This run uses the ASAP7 PDK with modified .lib files. The gates' delay, capacitance and power values were changed, so the results differ from those of the original ASAP7. The other PDK files (.lef, .gds, wire RC) are unchanged.

==> config.mk <==
export PLATFORM = asap7
export DESIGN_NAME = register_pulse_flat
export DESIGN_NICKNAME = d
export VERILOG_FILES = /design/src/rtl/register_pulse_if.sv /design/src/rtl/register_pulse.sv /design/src/flat_wrapper.sv
export SDC_FILE = /design/constraint.sdc
export NUM_CORES = 1
export LEC_CHECK = 0
export BUFFER_PORTS_ARGS = -buffer_cell BUFx2_ASAP7_75t_R
export CAP_MARGIN = 5
export CORE_UTILIZATION = 35
export CORNER = WC
export CTS_CLUSTER_SIZE = 8
export DETAILED_ROUTE_END_ITERATION = 10
export PLACE_DENSITY = 0.71
export SLEW_MARGIN = 30
export SYNTH_ARGS = -nofsm -noshare
export SYNTH_HDL_FRONTEND = slang
export SYNTH_SLANG_ARGS = --single-unit
export TNS_END_PERCENT = 50
export WC_NLDM_LIB_FILES = /design/modified/asap7sc7p5t_AO_RVT_SS_nldm_211120.lib /design/modified/asap7sc7p5t_INVBUF_RVT_SS_nldm_220122.lib /design/modified/asap7sc7p5t_OA_RVT_SS_nldm_211120.lib /design/modified/asap7sc7p5t_SIMPLE_RVT_SS_nldm_211120.lib /design/modified/asap7sc7p5t_SEQ_RVT_SS_nldm_220123.lib
==> constraint.sdc <==
# times in ps, capacitances in fF
create_clock -name clk -period 225 [get_ports clk]
set_input_delay 11.25 -clock clk [delete_from_list [all_inputs] [get_ports clk]]
set_output_delay 11.25 -clock clk [all_outputs]
set_load 2 [all_outputs]
==> src/rtl/register_pulse_if.sv <==
// register_pulse_if
//   Bundles the save/load control and data bus of register_pulse.
//   Signals:
//     save_en          save request; a rising edge captures data_in
//     load_en          level output enable for data_out
//     data_in          word to be stored
//     data_out         stored word while load_en=1, zeros otherwise
//     data_out_always  stored word, unconditionally
//   Modports:
//     master  drives save_en/load_en/data_in and observes the outputs
//     slave   the register itself
interface register_pulse_if #(
  parameter int WIDTH = 8
);
  logic             save_en;
  logic             load_en;
  logic [WIDTH-1:0] data_in;
  logic [WIDTH-1:0] data_out;
  logic [WIDTH-1:0] data_out_always;

  modport master (
    output save_en,
    output load_en,
    output data_in,
    input  data_out,
    input  data_out_always
  );

  modport slave (
    input  save_en,
    input  load_en,
    input  data_in,
    output data_out,
    output data_out_always
  );
endinterface

==> src/rtl/register_pulse.sv <==
// register_pulse
//   General-purpose datapath storage register. A word is captured once per
//   rising edge of save_en (detected against the previous clk sample), the
//   stored word is driven onto data_out only while load_en is high, and is
//   always visible on data_out_always.
//   Ports:
//     clk  system clock, rising-edge active
//     rst  synchronous active-high reset (priority over all inputs)
//     bus  register_pulse_if.slave: save_en, load_en, data_in in;
//          data_out, data_out_always out
module register_pulse #(
  parameter int               WIDTH       = 8,
  parameter logic [WIDTH-1:0] RESET_VALUE = '0
) (
  input  logic                  clk,
  input  logic                  rst,
  register_pulse_if.slave       bus
);

  logic [WIDTH-1:0] stored_q;
  logic [WIDTH-1:0] stored_d;
  logic             save_q;
  logic             save_d;
  logic             save_rise;

  always_comb begin
    save_rise = bus.save_en & ~save_q;
    stored_d  = stored_q;
    save_d    = bus.save_en;
    if (save_rise) begin
      stored_d = bus.data_in;
    end
  end

  // save_q clears on reset so a save_en held high through reset release is
  // seen as a fresh rise on the first non-reset edge.
  always_ff @(posedge clk) begin
    if (rst) begin
      stored_q <= RESET_VALUE;
      save_q   <= 1'b0;
    end else begin
      stored_q <= stored_d;
      save_q   <= save_d;
    end
  end

  // Bus output is gated to zeros (not high-Z) when not enabled.
  assign bus.data_out        = bus.load_en ? stored_q : {WIDTH{1'b0}};
  assign bus.data_out_always = stored_q;

endmodule

==> src/flat_wrapper.sv <==
// flat-port wrapper written by rule: the top's interface ports become plain ports
module register_pulse_flat 
#(
  parameter int               WIDTH       = 8,
  parameter logic [WIDTH-1:0] RESET_VALUE = '0
)
  (clk, rst, bus_save_en, bus_load_en, bus_data_in, bus_data_out, bus_data_out_always);
  register_pulse_if #(.WIDTH(WIDTH)) bus_i ();
  input  logic clk;
  input  logic rst;
  input wire logic [$bits(bus_i.save_en)-1:0] bus_save_en;
  input wire logic [$bits(bus_i.load_en)-1:0] bus_load_en;
  input wire logic [$bits(bus_i.data_in)-1:0] bus_data_in;
  output wire logic [$bits(bus_i.data_out)-1:0] bus_data_out;
  output wire logic [$bits(bus_i.data_out_always)-1:0] bus_data_out_always;
  assign bus_i.save_en = bus_save_en;
  assign bus_i.load_en = bus_load_en;
  assign bus_i.data_in = bus_data_in;
  assign bus_data_out = bus_i.data_out;
  assign bus_data_out_always = bus_i.data_out_always;
  register_pulse #(.WIDTH(WIDTH), .RESET_VALUE(RESET_VALUE)) u_core (.clk(clk), .rst(rst), .bus(bus_i));
endmodule
==> asap7_excerpts/config.mk <==
# Some lines of asap7/config.mk
# A value set with ?= is a default, which the design's own settings replace.
export DONT_USE_CELLS          = *x1p*_ASAP7* *xp*_ASAP7*
export DONT_USE_CELLS          += SDF* ICG*
export MIN_ROUTING_LAYER       ?= M2
export MIN_CLK_ROUTING_LAYER   ?= M4
export MAX_ROUTING_LAYER       ?= M7
==> asap7_excerpts/tech.lef <==
# Some lines of asap7/lef/asap7_tech_1x_201209.lef
LAYER M1
  TYPE ROUTING ;
  DIRECTION VERTICAL ;
  PITCH 0.036 ;
  WIDTH 0.018 ;
END M1
LAYER M2
  TYPE ROUTING ;
  DIRECTION HORIZONTAL ;
  WIDTH 0.018 ;
  PITCH 0.045 0.036 ;
END M2
LAYER M3
  TYPE ROUTING ;
  DIRECTION VERTICAL ;
  PITCH 0.036 ;
  WIDTH 0.018 ;
END M3
LAYER M4
  TYPE ROUTING ;
  DIRECTION HORIZONTAL ;
  PITCH 0.048 ;
  WIDTH 0.024 ;
END M4
LAYER M5
  TYPE ROUTING ;
  DIRECTION VERTICAL ;
  PITCH 0.048 ;
  WIDTH 0.024 ;
END M5
LAYER M6
  TYPE ROUTING ;
  DIRECTION HORIZONTAL ;
  PITCH 0.064 ;
  WIDTH 0.032 ;
END M6
LAYER M7
  TYPE ROUTING ;
  DIRECTION VERTICAL ;
  PITCH 0.064 ;
  WIDTH 0.032 ;
  TYPE ROUTING ;
  DIRECTION VERTICAL ;
END M7
# Some lines of asap7/lef/asap7sc7p5t_28_R_1x_220121a.lef
SITE asap7sc7p5t
  CLASS CORE ;
  SIZE 0.054 BY 0.270 ;
END asap7sc7p5t
==> asap7_excerpts/setRC.tcl <==
# Some lines of asap7/setRC.tcl
# kohm/um and fF/um, for estimates until the routed wires are extracted.
set_layer_rc -layer M2 -resistance 4.62311E-02 -capacitance 1.84542E-01
set_layer_rc -layer M3 -resistance 3.63251E-02 -capacitance 1.53955E-01
set_layer_rc -layer M4 -resistance 2.03083E-02 -capacitance 1.89434E-01
set_layer_rc -layer M5 -resistance 1.93005E-02 -capacitance 1.71593E-01
set_layer_rc -layer M6 -resistance 1.18619E-02 -capacitance 1.76146E-01
set_layer_rc -layer M7 -resistance 1.25311E-02 -capacitance 1.47030E-01
set_wire_rc -signal -resistance 3.23151E-02 -capacitance 1.73323E-01
set_wire_rc -clock -resistance 5.13971E-02 -capacitance 1.44549E-01
==> asap7_excerpts/modified/cells.lib <==
/* Modified .lib (not the original ASAP7 values) */
/* Excerpt of the modified library that the flow read. It holds, for a selection of cell families,
   the type with the most instances after synthesis of the first run. It also covers part of the
   worst setup path after layout of the first run. Delay tables are given for some arcs of that
   path, cut to the rows and columns near its slews and loads. The other tables are samples, cut to
   their first index points. Units and nominal conditions, the same in each file, are given once.
   Other cells, attributes and tables are omitted. */
/* /design/modified/asap7sc7p5t_AO_RVT_SS_nldm_211120.lib (modified) */
library (asap7sc7p5t_AO_RVT_SS_nldm_211120) {
  delay_model : table_lookup;
  capacitive_load_unit (1,ff);
  leakage_power_unit : "1pW";
  time_unit : "1ps";
  voltage_unit : "1V";
  nom_voltage : 0.63;
  lu_table_template (delay_template_7x7_x1) {
    variable_1 : input_net_transition;
    variable_2 : total_output_net_capacitance;
  }
  power_lut_template (power_template_7x7_x1) {
    variable_1 : input_transition_time;
    variable_2 : total_output_net_capacitance;
  }
  cell (AOI21x1_ASAP7_75t_R) {
    area : 0.11664;
    leakage_power () {
      value : 3273.87;
    }
    pin (Y) {
      direction : output;
      function : "(!A1 * !B) + (!A2 * !B)";
      timing () {
        related_pin : "A1";
        timing_sense : negative_unate;
        timing_type : combinational;
        cell_rise (delay_template_7x7_x1) {
          index_1 ("5, 10");
          index_2 ("0.36, 0.72");
          values ( \
            "6.74492, 8.12151", \
            "7.4107, 8.79732" \
          );
        }
      }
      internal_power () {
        related_pin : "B";
        when : "(!A1 * !A2)";
        rise_power (power_template_7x7_x1) {
          index_1 ("5, 10, 20");
          index_2 ("0.36, 0.72");
          values ( \
            "0.220717, 0.22342", \
            "0.216913, 0.218347", \
            "0.212523, 0.213935" \
          );
        }
      }
    }
    pin (A1) {
      direction : input;
      capacitance : 1.46182;
    }
    pin (A2) {
      direction : input;
      capacitance : 1.2572;
    }
    pin (B) {
      direction : input;
      capacitance : 1.51422;
    }
  }
}
/* /design/modified/asap7sc7p5t_INVBUF_RVT_SS_nldm_220122.lib (modified) */
library (asap7sc7p5t_INVBUF_RVT_SS_nldm_211120) {
  lu_table_template (delay_template_7x7_x1) {
    variable_1 : input_net_transition;
    variable_2 : total_output_net_capacitance;
  }
  cell (BUFx12f_ASAP7_75t_R) {
    area : 0.26244;
    leakage_power () {
      value : 25233.3;
    }
    pin (Y) {
      direction : output;
      function : "A";
    }
    pin (A) {
      direction : input;
      capacitance : 2.37161;
    }
  }
  cell (BUFx2_ASAP7_75t_R) {
    area : 0.0729;
    pin (Y) {
      direction : output;
      function : "A";
      timing () {
        related_pin : "A";
        timing_sense : positive_unate;
        timing_type : combinational;
        cell_rise (delay_template_7x7_x1) {
          index_1 ("20, 40");
          index_2 ("5.76, 11.52");
          values ( \
            "37.2171, 52.7299", \
            "42.8898, 58.3329" \
          );
        }
      }
    }
    pin (A) {
      direction : input;
      capacitance : 0.552085;
    }
  }
  cell (INVx1_ASAP7_75t_R) {
    area : 0.04374;
    leakage_power () {
      value : 1584.03;
    }
    pin (Y) {
      direction : output;
      function : "!A";
      timing () {
        related_pin : "A";
        timing_sense : negative_unate;
        timing_type : combinational;
        cell_rise (delay_template_7x7_x1) {
          index_1 ("5, 10");
          index_2 ("0.72, 1.44, 2.88");
          values ( \
            "5.2661, 7.75035, 12.6557", \
            "6.20392, 8.7053, 13.6163" \
          );
        }
      }
    }
    pin (A) {
      direction : input;
      capacitance : 0.763971;
    }
  }
}
/* /design/modified/asap7sc7p5t_OA_RVT_SS_nldm_211120.lib (modified) */
library (asap7sc7p5t_OA_RVT_SS_nldm_211120) {
  lu_table_template (delay_template_7x7_x1) {
    variable_1 : input_net_transition;
    variable_2 : total_output_net_capacitance;
  }
  power_lut_template (power_template_7x7_x1) {
    variable_1 : input_transition_time;
    variable_2 : total_output_net_capacitance;
  }
  cell (OA21x2_ASAP7_75t_R) {
    area : 0.10206;
    leakage_power () {
      value : 3968.13;
    }
    pin (Y) {
      direction : output;
      function : "(A1 * B) + (A2 * B)";
      timing () {
        related_pin : "A1";
        timing_sense : positive_unate;
        timing_type : combinational;
        cell_rise (delay_template_7x7_x1) {
          index_1 ("5, 10, 20, 40");
          index_2 ("1.44, 2.88");
          values ( \
            "30.1973, 35.9995", \
            "31.7284, 37.5386", \
            "35.1807, 40.9632", \
            "41.7221, 47.4843" \
          );
        }
      }
      internal_power () {
        related_pin : "B";
        when : "(!A1 * A2)";
        rise_power (power_template_7x7_x1) {
          index_1 ("5, 10, 20");
          index_2 ("1.44, 2.88, 5.76");
          values ( \
            "0.196845, 0.205492, 0.213549", \
            "0.194091, 0.202434, 0.210629", \
            "0.189439, 0.196994, 0.205178" \
          );
        }
      }
    }
    pin (A1) {
      direction : input;
      capacitance : 0.615606;
    }
    pin (A2) {
      direction : input;
      capacitance : 0.651509;
    }
    pin (B) {
      direction : input;
      capacitance : 0.63793;
    }
  }
}
/* /design/modified/asap7sc7p5t_SIMPLE_RVT_SS_nldm_211120.lib (modified) */
library (asap7sc7p5t_SIMPLE_RVT_SS_nldm_211120) {
  lu_table_template (delay_template_7x7_x1) {
    variable_1 : input_net_transition;
    variable_2 : total_output_net_capacitance;
  }
  cell (AND2x2_ASAP7_75t_R) {
    area : 0.08748;
    leakage_power () {
      value : 3974.89;
    }
    pin (Y) {
      direction : output;
      function : "(A * B)";
    }
    pin (A) {
      direction : input;
      capacitance : 0.635444;
    }
    pin (B) {
      direction : input;
      capacitance : 0.696351;
    }
  }
  cell (AND3x1_ASAP7_75t_R) {
    area : 0.08748;
    pin (Y) {
      direction : output;
      function : "(A * B * C)";
      timing () {
        related_pin : "A";
        timing_sense : positive_unate;
        timing_type : combinational;
        cell_rise (delay_template_7x7_x1) {
          index_1 ("40, 80");
          index_2 ("0.72, 1.44");
          values ( \
            "31.2614, 35.5913", \
            "37.928, 42.3765" \
          );
        }
      }
    }
    pin (A) {
      direction : input;
      capacitance : 0.779109;
    }
    pin (B) {
      direction : input;
      capacitance : 0.725809;
    }
    pin (C) {
      direction : input;
      capacitance : 0.724687;
    }
  }
}
/* /design/modified/asap7sc7p5t_SEQ_RVT_SS_nldm_220123.lib (modified) */
library (asap7sc7p5t_SEQ_RVT_SS_nldm_220123) {
  lu_table_template (delay_template_7x7) {
    variable_1 : input_net_transition;
    variable_2 : total_output_net_capacitance;
  }
  power_lut_template (passive_power_template_7x1) {
    variable_1 : input_transition_time;
  }
  cell (DFFHQNx1_ASAP7_75t_R) {
    area : 0.2916;
    leakage_power () {
      value : 5698.31;
    }
    pin (QN) {
      direction : output;
      function : "IQN";
      timing () {
        related_pin : "CLK";
        timing_sense : non_unate;
        timing_type : rising_edge;
        cell_rise (delay_template_7x7) {
          index_1 ("10, 20, 40, 80");
          index_2 ("0.72, 1.44");
          values ( \
            "63.6305, 70.5029", \
            "66.9426, 73.8106", \
            "73.0616, 79.929", \
            "82.359, 89.2528" \
          );
        }
      }
    }
    pin (CLK) {
      direction : input;
      capacitance : 0.56723;
      internal_power () {
        when : "(!D * !QN)";
        fall_power (passive_power_template_7x1) {
          index_1 ("5, 10");
          values ( \
            "0.47838, 0.476151" \
          );
        }
      }
    }
    pin (D) {
      direction : input;
      capacitance : 0.666402;
    }
    ff (IQN,IQNN) {
      clocked_on : "CLK";
      next_state : "!D";
    }
  }
}
Results with the modified .lib:
* Cells and area after synthesis of the first run, for the excerpt's cell types *
cells by type
  library cell                  count  area of all instances (µm²)
  DFFHQNx1                      9      2.624
  AND2x2                        9      0.787
  INVx1                         9      0.394
  AOI21x1                       8      0.933
  OA21x2                        8      0.816
  AND3x1                        8      0.700
  BUFx12f                       2      0.525
  BUFx2                         1      0.073
  types not in the excerpt (1)  2      0.292
  all cells                     56     7.144

* Worst setup path after layout of the first run, arc by arc *
With extracted wires. A load is pins plus wire; the timer also models wire resistance, so a delay can differ from the table's value at that load.

start of the path
  path type = reg-to-reg
  launch clock arrival = 48.1 ps

arc by arc
  library cell  timing arc  transitions   wire delay to the input (ps)  input transition (ps)  fanout  output load (fF)  arc delay (ps)
  DFFHQNx1      CLK to QN   rise to rise  0.0                           25.5                   2       1.19              73.1
  BUFx2         A to Y      rise to rise  0.1                           31.3                   8       9.48              50.1
  AND3x1        A to Y      rise to rise  0.6                           62.9                   1       0.79              35.5
  OA21x2        A1 to Y     rise to rise  0.1                           16.8                   1       0.79              31.5

end of the path
  data arrival time = 238.9 ps
  required time = 256.9 ps
  setup slack = 18.0 ps

Results with the modified .lib:
==> flow_summary.toml, run 1 <==
[setup_path]
critical_path.startpoint_type = "register"
worstPathArrival_ps = 239
r2r_cells = 3
slowest_delay_ps = 73
path_buf_inv = 1
crit_type = "reg2reg"
end_kind = "register"
reg2reg_slack_ps = 18
cp.required_ps = 257
path_cells = "BUFx2, AND3x1, OA21x2"
crit_fanout = 8
regToRegEndpoint = "u_core.bus.data_out_always[2]"
crit_path_top_delay_cell = "DFFHQNx1"
path_delay_family = "flip-flops"
reg2reg_from = "u_core.save_q"

[layout]
drive_gt1_frac = 0.595
areaGrowthSynthToFinish_pct = 34.7
diodes = 0
utilization = 0.497
fin_nets = 97

[drt]
highest_layer = "M5"
antenna_left = 0
wl_m4_um = 12
drt_pre_antenna_iters = 1
drt_wl_total_um = 122
vias = 552
wl_per_cell_um = 1.05
wl_m3_um = 47
vias_per_cell = 4.76
drt-m2-wl_um = 46
drt_iter0_drc = 0
drc_errors = 0

[global_route]
grt_pass1_wl_um = 205
grt_usage = 0.0399
grt_pass1_vias = 495
grt_overflow = 0
grt_max_degree = 18

[synth]
synth_top_area_frac = 0.367
synth_cells = 56
syn_avg_cell_area_um2 = 0.128
yosysSeqAreaShare = 0.367
ys_seq_elements = 9
synth.distinct_cells = 9
syn_nets = 68
synth.area.top_cells = "DFFHQNx1 37%, AOI21x1 13%, OA21x2 11%"
yosysTopAreaCell = "DFFHQNx1"
ys_warn_count = 1
syn_area_um2 = 7.14

[timing]
post-route-period-util = 0.920
slew_violations = 0
finalSetupTns_ps = 0
finalCriticalPeriod_ps = 207
rsz0062_at_grt = "no"
finalSetupViolations = 0
worstMarginPinSlew_ps = 119
fmax_mhz = 4830
finalHoldViolations = 0
max-slew-margin-rel = 0.628
skew_ps = 2.79

[power_and_ir_drop]
ir_drop_mv = 2.53
seqPwrFrac = 0.465
clkPwrFrac = 0.313
swShare = 0.286
internal_power_uw = 67.6
comb_power_share = 0.223
p_sw_uw = 27.1
power_density_nw_per_um2 = 9870
leakagePower_uw = 0.251

[min_path]
holdPathStages = 3
whs_endpoint = "u_core.save_q"
min_from = "rst"
hold_class = "in2reg"

[die]
core.rowCount = 16
die_w_um = 6.52
dieArea_um2 = 42.5
coreArea_um2 = 19.4
ios = 28
start_util = 0.369
die_h_um = 6.52

[clock_tree]
cts_tree = "done"
clk_pin_slew_ps = 26
clockBufferDepth = 2
cts_setup_buffers = 0
postCtsHoldBufs = 0
cts_resized = 0
cts_sinks = 9
clkLatencyLatePin_ps = 48
cts_buffers = 3
htree_levels = 1
cts_root_buffer = "BUFx2"

[placed_design]
portBuffers = 27
place.gp.congestion = 0.458
dp_hpwl_um = 104

[flow_run]
drv_cap = 0

[run_status]
outcome = "complete, no violations"
-- cells in the final DEF, fill, tap and decap left out --
master    synthesis  final
BUFx4             0      1
AOI21x1           8      8
AND2x2            9      9
AND3x1            8      8
INVx1             9      9
BUFx2             1     32
DFFHQNx1          9      9
OA21x2            8      8
-- worst reg2reg max path: cells and delay by family, from the launching register on --
| family | cells | stage delay [ps] |
|---|---|---|
| buffers and inverters | 1 | 50 |
| AND/OR/NAND/NOR | 1 | 36 |
| AO/OA/AOI/OAI | 1 | 32 |
| flip-flops | 1 | 73 |
-- per-stage QoR --
stage / setup WS, ps / cell area (um2) / std cells / hold WS (ps) / power (uW)
floorplan: 23.3 / 7.14 / 56 / 34.6 / 63.1
global placement: 18.6 / 9.30 / 112 / 58.1 / 66.6
detailed placement: 17.6 / 9.30 / 112 / 58.3 / 66.7
CTS: 18.7 / 9.62 / 116 / 2.90 / 95.5
global route: 11.3 / 9.62 / 116 / 1.78 / 98.5
finish: 18.0 / 9.62 / 116 / 3.08 / 95.0
-- synth_stat cells --
cell type,instances
OA21x2,8
BUFx12f,2
BUFx2,1
AND2x2,9
INVx1,9
AND3x1,8
AOI21x1,8
DFFHQNx1,9
BUFx6f,2
-- layout make-up --
type / instances / area (um2)
Fill cell: 105 / 9.74
Tap cell: 32 / 0.933
Multi-Input combinational cell: 33 / 3.24
Timing Repair Buffer: 29 / 2.11
Sequential cell: 9 / 2.62
Inverter: 9 / 0.394
Clock buffer: 4 / 0.321
-- kinds of logic (layout without fill, tap and decap cells) --
logic type | Yosys count | after routing | share of synthesized area
AO/OA/AOI/OAI | 16 | 16 | 0.245
buffers and inverters | 14 | 42 | 0.180
flip-flops | 9 | 9 | 0.367
AND/OR/NAND/NOR | 17 | 17 | 0.208
-- worst max-delay path by stage --
stage,start,to,slack [ps],cells after the start
3_5_place_dp,u_core.save_q,u_core.bus.data_out_always[2],18,3
3_3_place_gp,u_core.save_q,u_core.bus.data_out_always[1],19,3
5_1_grt,u_core.bus.data_out_always[6],bus_data_out[6],11,3
2_1_floorplan,u_core.save_q,u_core.bus.data_out_always[2],23,4
4_1_cts,u_core.save_q,u_core.bus.data_out_always[2],19,3
6_report,u_core.save_q,u_core.bus.data_out_always[2],18,3
-- power groups by stage --
stage | registers [uW] | clock network (uW) | logic, uW
floorplan | 45.2 | 0 | 17.8
global placement | 45.4 | 0 | 21.1
detailed placement | 45.4 | 0 | 21.3
CTS | 44.2 | 30.0 | 21.3
global route | 44.3 | 32.0 | 22.2
finish | 44.1 | 29.7 | 21.1
-- per-layer routing --
metal	vias up	track usage
M1	235	-
M2	261	0.0811
M3	39	0.0623
M4	17	0.0150
M5	0	0.0430
M6	0	0
M7	-	0
-- state kept, by name, summed over array words and instances (netlist names) --
signal,count
u_core.bus.data_out_always,8
u_core.save_q,1
No activity file was read; power rests on OpenSTA's default activity.
==> inputs of run 2 (changes only) <==
Settings changed: PLACE_DENSITY 0.71 to 0.65.
Results with the modified .lib:
==> flow_summary.toml, run 2 (synthesis gave the netlist of run 1 again) <==
[drt]
wl_m3_um = 47
vias = 529
wl_per_cell_um = 1.09
drt_wl_total_um = 127
antenna_left = 0
drt-m2-wl_um = 53
wl_m4_um = 13
vias_per_cell = 4.56
drc_errors = 0
drt_iter0_drc = 7
drt_pre_antenna_iters = 2

[layout]
fill_cells = 130
diodes = 0
final_cells = 116
multiInputGateArea_um2 = 3.24
fin_nets = 97
drive_gt1_frac = 0.595
largest_register_ffs = 8
regArea_um2 = 2.62
design_area_um2 = 9.64
areaGrowthSynthToFinish_pct = 34.9
final_cell_mix = "31 x BUFx2, 9 x INVx1, 9 x AND2x2, 9 x DFFHQNx1"
final_common_cell = "BUFx2"

[timing]
whs_ps = 3.52
finalHoldViolations = 0
post-route-period-util = 0.927
finalSetupTns_ps = 0
finalSetupViolations = 0
fmax_mhz = 4790
rsz0062_at_grt = "no"
finalCriticalPeriod_ps = 209
worstMarginPinSlew_ps = 117
slew_violations = 0
skew_ps = 3.44
max-slew-margin-rel = 0.636

[setup_path]
path_cells = "BUFx2, AND3x1, OA21x2"
path_delay_family = "flip-flops"
crit_path_top_delay_cell = "DFFHQNx1"
path_buf_inv = 1
crit_type = "reg2reg"
slowest_delay_ps = 74
critical_path.startpoint_type = "register"
cp.required_ps = 256
worstPathArrival_ps = 240
crit_fanout = 8
reg2reg_slack_ps = 16
end_kind = "register"

[clock_tree]
cts_tree = "done"
cts_buffers = 3
cts_resized = 0
postCtsHoldBufs = 0
clkLatencyLatePin_ps = 48
clk_pin_slew_ps = 26
clockBufferDepth = 2
htree_levels = 1
cts_setup_buffers = 0
cts_sinks = 9
cts_root_buffer = "BUFx2"

[global_route]
grt_pass1_wl_um = 211
grt_overflow = 0
grt_pass1_vias = 500
grt_usage = 0.0408
grt_max_degree = 18

[die]
coreArea_um2 = 19.4
core.rowCount = 16
dieArea_um2 = 42.5
die_w_um = 6.52
start_util = 0.369
ios = 28
die_h_um = 6.52

[placed_design]
place.gp.congestion = 0.459
dp_hpwl_um = 107
dpl.cell_count = 112
place_area_um2 = 9.32
portBuffers = 27

[min_path]
hold_class = "in2reg"

[power_and_ir_drop]
p_total_uw = 94.7
leakagePower_uw = 0.252
power_density_nw_per_um2 = 9830
ir_drop_mv = 3.02

[flow_run]
drv_cap = 0

[run_status]
outcome = "complete, no violations"
run 2: changes by cell type in the layout (fill, tap and decap cells not counted):
cell and change:
BUFx2 -1, BUFx3 +1
run 2: metrics by stage:
| step | util | worst slack (ps) |
|---|---|---|
| 6_report | 0.498 | 16.4 |
| 5_1_grt | 0.498 | 5.05 |
| 4_1_cts | 0.498 | 15.6 |
| 3_5_place_dp | 0.481 | 15.2 |
| 3_3_place_gp | 0.481 | 18.4 |
| 2_1_floorplan | - | 23.3 |
run 2: cell type report:
cell class | count | share of cell area
clock buffers | 4 | 0.0333
inverters | 9 | 0.0408
multi-input cells | 33 | 0.336
flip-flops and latches | 9 | 0.272
well taps | 32 | 0.0968
repair buffers | 29 | 0.221
run 2: tightest hold or removal path, stage by stage:
cell and delay (ps):
BUFx2 16, INVx1 17, AND2x2 27
run 2: power breakdown:
group / internal, uW / switching (uW)
Clock: 15.0 / 14.4
Sequential: 42.1 / 1.96
Combinational: 10.6 / 10.4
run 2: per-layer routing:
layer	part of all wire	GRT usage	vias to the layer above
M7	0	0	-
M5	0.094	0.0266	0
M2	0.42	0.0881	247
M4	0.10	0.0320	14
M3	0.37	0.0593	35
M6	0	0	0
M1	-	-	233
run 2: final timing paths:
| path | to | cells after the start | start |
|---|---|---|---|
| worst max register to register | u_core.bus.data_out_always[3] | 3 | u_core.save_q |
| worst min register to register | u_core.bus.data_out_always[5] | 2 | u_core.bus.data_out_always[5] |
| worst min-delay path | u_core.save_q | 3 | rst |
| worst max-delay path | u_core.bus.data_out_always[3] | 3 | u_core.save_q |
==> inputs of run 3 (changes only) <==
Settings changed: GPL_TIMING_DRIVEN set to 0.
Results with the modified .lib:
==> flow_summary.toml, run 3 (synthesis gave the netlist of run 1 again) <==
[run_status]
outcome = "complete, no violations"

[setup_path]
cp.required_ps = 257
critical_path.startpoint_type = "register"
path_cells = "BUFx6f, BUFx12f, AND3x1, OA21x2"
crit_path_top_delay_cell = "DFFHQNx1"
slowest_delay_ps = 74
end_kind = "register"
worstPathArrival_ps = 238
crit_type = "reg2reg"
crit_fanout = 10

[power_and_ir_drop]
ir_drop_mv = 3.08
power_density_nw_per_um2 = 9550
leakagePower_uw = 0.284
p_total_uw = 97.6

[global_route]
grt_max_degree = 11
grt_overflow = 0
grt_usage = 0.0427
grt_pass1_vias = 537
grt_pass1_wl_um = 217

[placed_design]
place.gp.congestion = 0.458
dpl.cell_count = 113
portBuffers = 25
dp_hpwl_um = 104

[layout]
diodes = 0
fin_nets = 98
final_cell_mix = "29 x BUFx2, 9 x INVx1, 9 x AND2x2, 9 x DFFHQNx1"
final_common_cell = "BUFx2"
areaGrowthSynthToFinish_pct = 43.1
largest_register_ffs = 8
drive_gt1_frac = 0.600
final_cells = 117

[clock_tree]
cts_tree = "done"
cts_sinks = 9
postCtsHoldBufs = 0
clkLatencyLatePin_ps = 48
cts_setup_buffers = 0
cts_buffers = 3
htree_levels = 1
clk_pin_slew_ps = 27
cts_resized = 0
clockBufferDepth = 2
cts_root_buffer = "BUFx2"

[timing]
skew_ps = 3.25
fmax_mhz = 4840
rsz0062_at_grt = "no"
finalSetupTns_ps = 0
whs_ps = 1.39
slew_violations = 0
finalSetupViolations = 0
worstMarginPinSlew_ps = 55.8
finalHoldViolations = 0
post-route-period-util = 0.918
finalCriticalPeriod_ps = 207
max-slew-margin-rel = 0.826

[drt]
wl_m4_um = 12
vias = 547
drt_iter0_drc = 11
drt-m2-wl_um = 51
drc_errors = 0
vias_per_cell = 4.68
drt_pre_antenna_iters = 2
wl_m3_um = 46
antenna_left = 0
wl_per_cell_um = 1.09
drt_wl_total_um = 127

[min_path]
hold_class = "in2reg"

[die]
start_util = 0.369
coreArea_um2 = 19.4
die_h_um = 6.52
dieArea_um2 = 42.5
ios = 28
core.rowCount = 16
die_w_um = 6.52

[flow_run]
drv_cap = 0
## run 3: worst max-delay path: cells and delay by family (launching register included)
kind,cells,cell delay [ps]
buf+inv,2,56
flops,1,74
simple gates,1,27
compound gates,1,30
## run 3: routing by layer
metal	vias to the layer above	part of all wire	GRT usage
M1	235	-	-
M4	18	0.094	0.0210
M2	257	0.40	0.0881
M7	-	0	0
M6	0	0	0
M3	37	0.36	0.0646
M5	0	0.13	0.0420
## run 3: layout make-up
cell class | instances | area (um2)
Inverter | 9 | 0.394
Multi-Input combinational cell | 33 | 3.24
Tap cell | 32 | 0.933
Sequential cell | 9 | 2.62
Fill cell | 130 | 9.14
Buffer | 5 | 0.889
Timing Repair Buffer | 25 | 1.82
Clock buffer | 4 | 0.321
## run 3: worst paths after layout
check | startpoint | endpoint | slack [ps] | cells after the start
worst max-delay path | u_core.save_q | u_core.bus.data_out_always[3] | 18 | 4
worst min-delay path | rst | u_core.save_q | 1 | 3
worst max register to register | u_core.save_q | u_core.bus.data_out_always[3] | 18 | 4
worst min register to register | u_core.bus.data_out_always[7] | u_core.bus.data_out_always[7] | 98 | 2
## run 3: through the flow
stage                     cell area [um2]  worst slack, ps  utilization
final                                10.2             18.4        0.528
after global routing                 10.2             11.6        0.528
after CTS                            10.2             19.7        0.528
after detailed placement             9.90             18.9        0.511
after global placement               9.90             19.4        0.511
after floorplan                      7.14             23.3            -
## run 3: report_power, final
group / leakage (uW) / switching (uW) / total, uW / internal, uW
logic: 0.230 / 10.9 / 23.6 / 12.5
registers: 0.0444 / 1.88 / 44.1 / 42.1
clock network: 0.00999 / 15.0 / 29.9 / 15.0
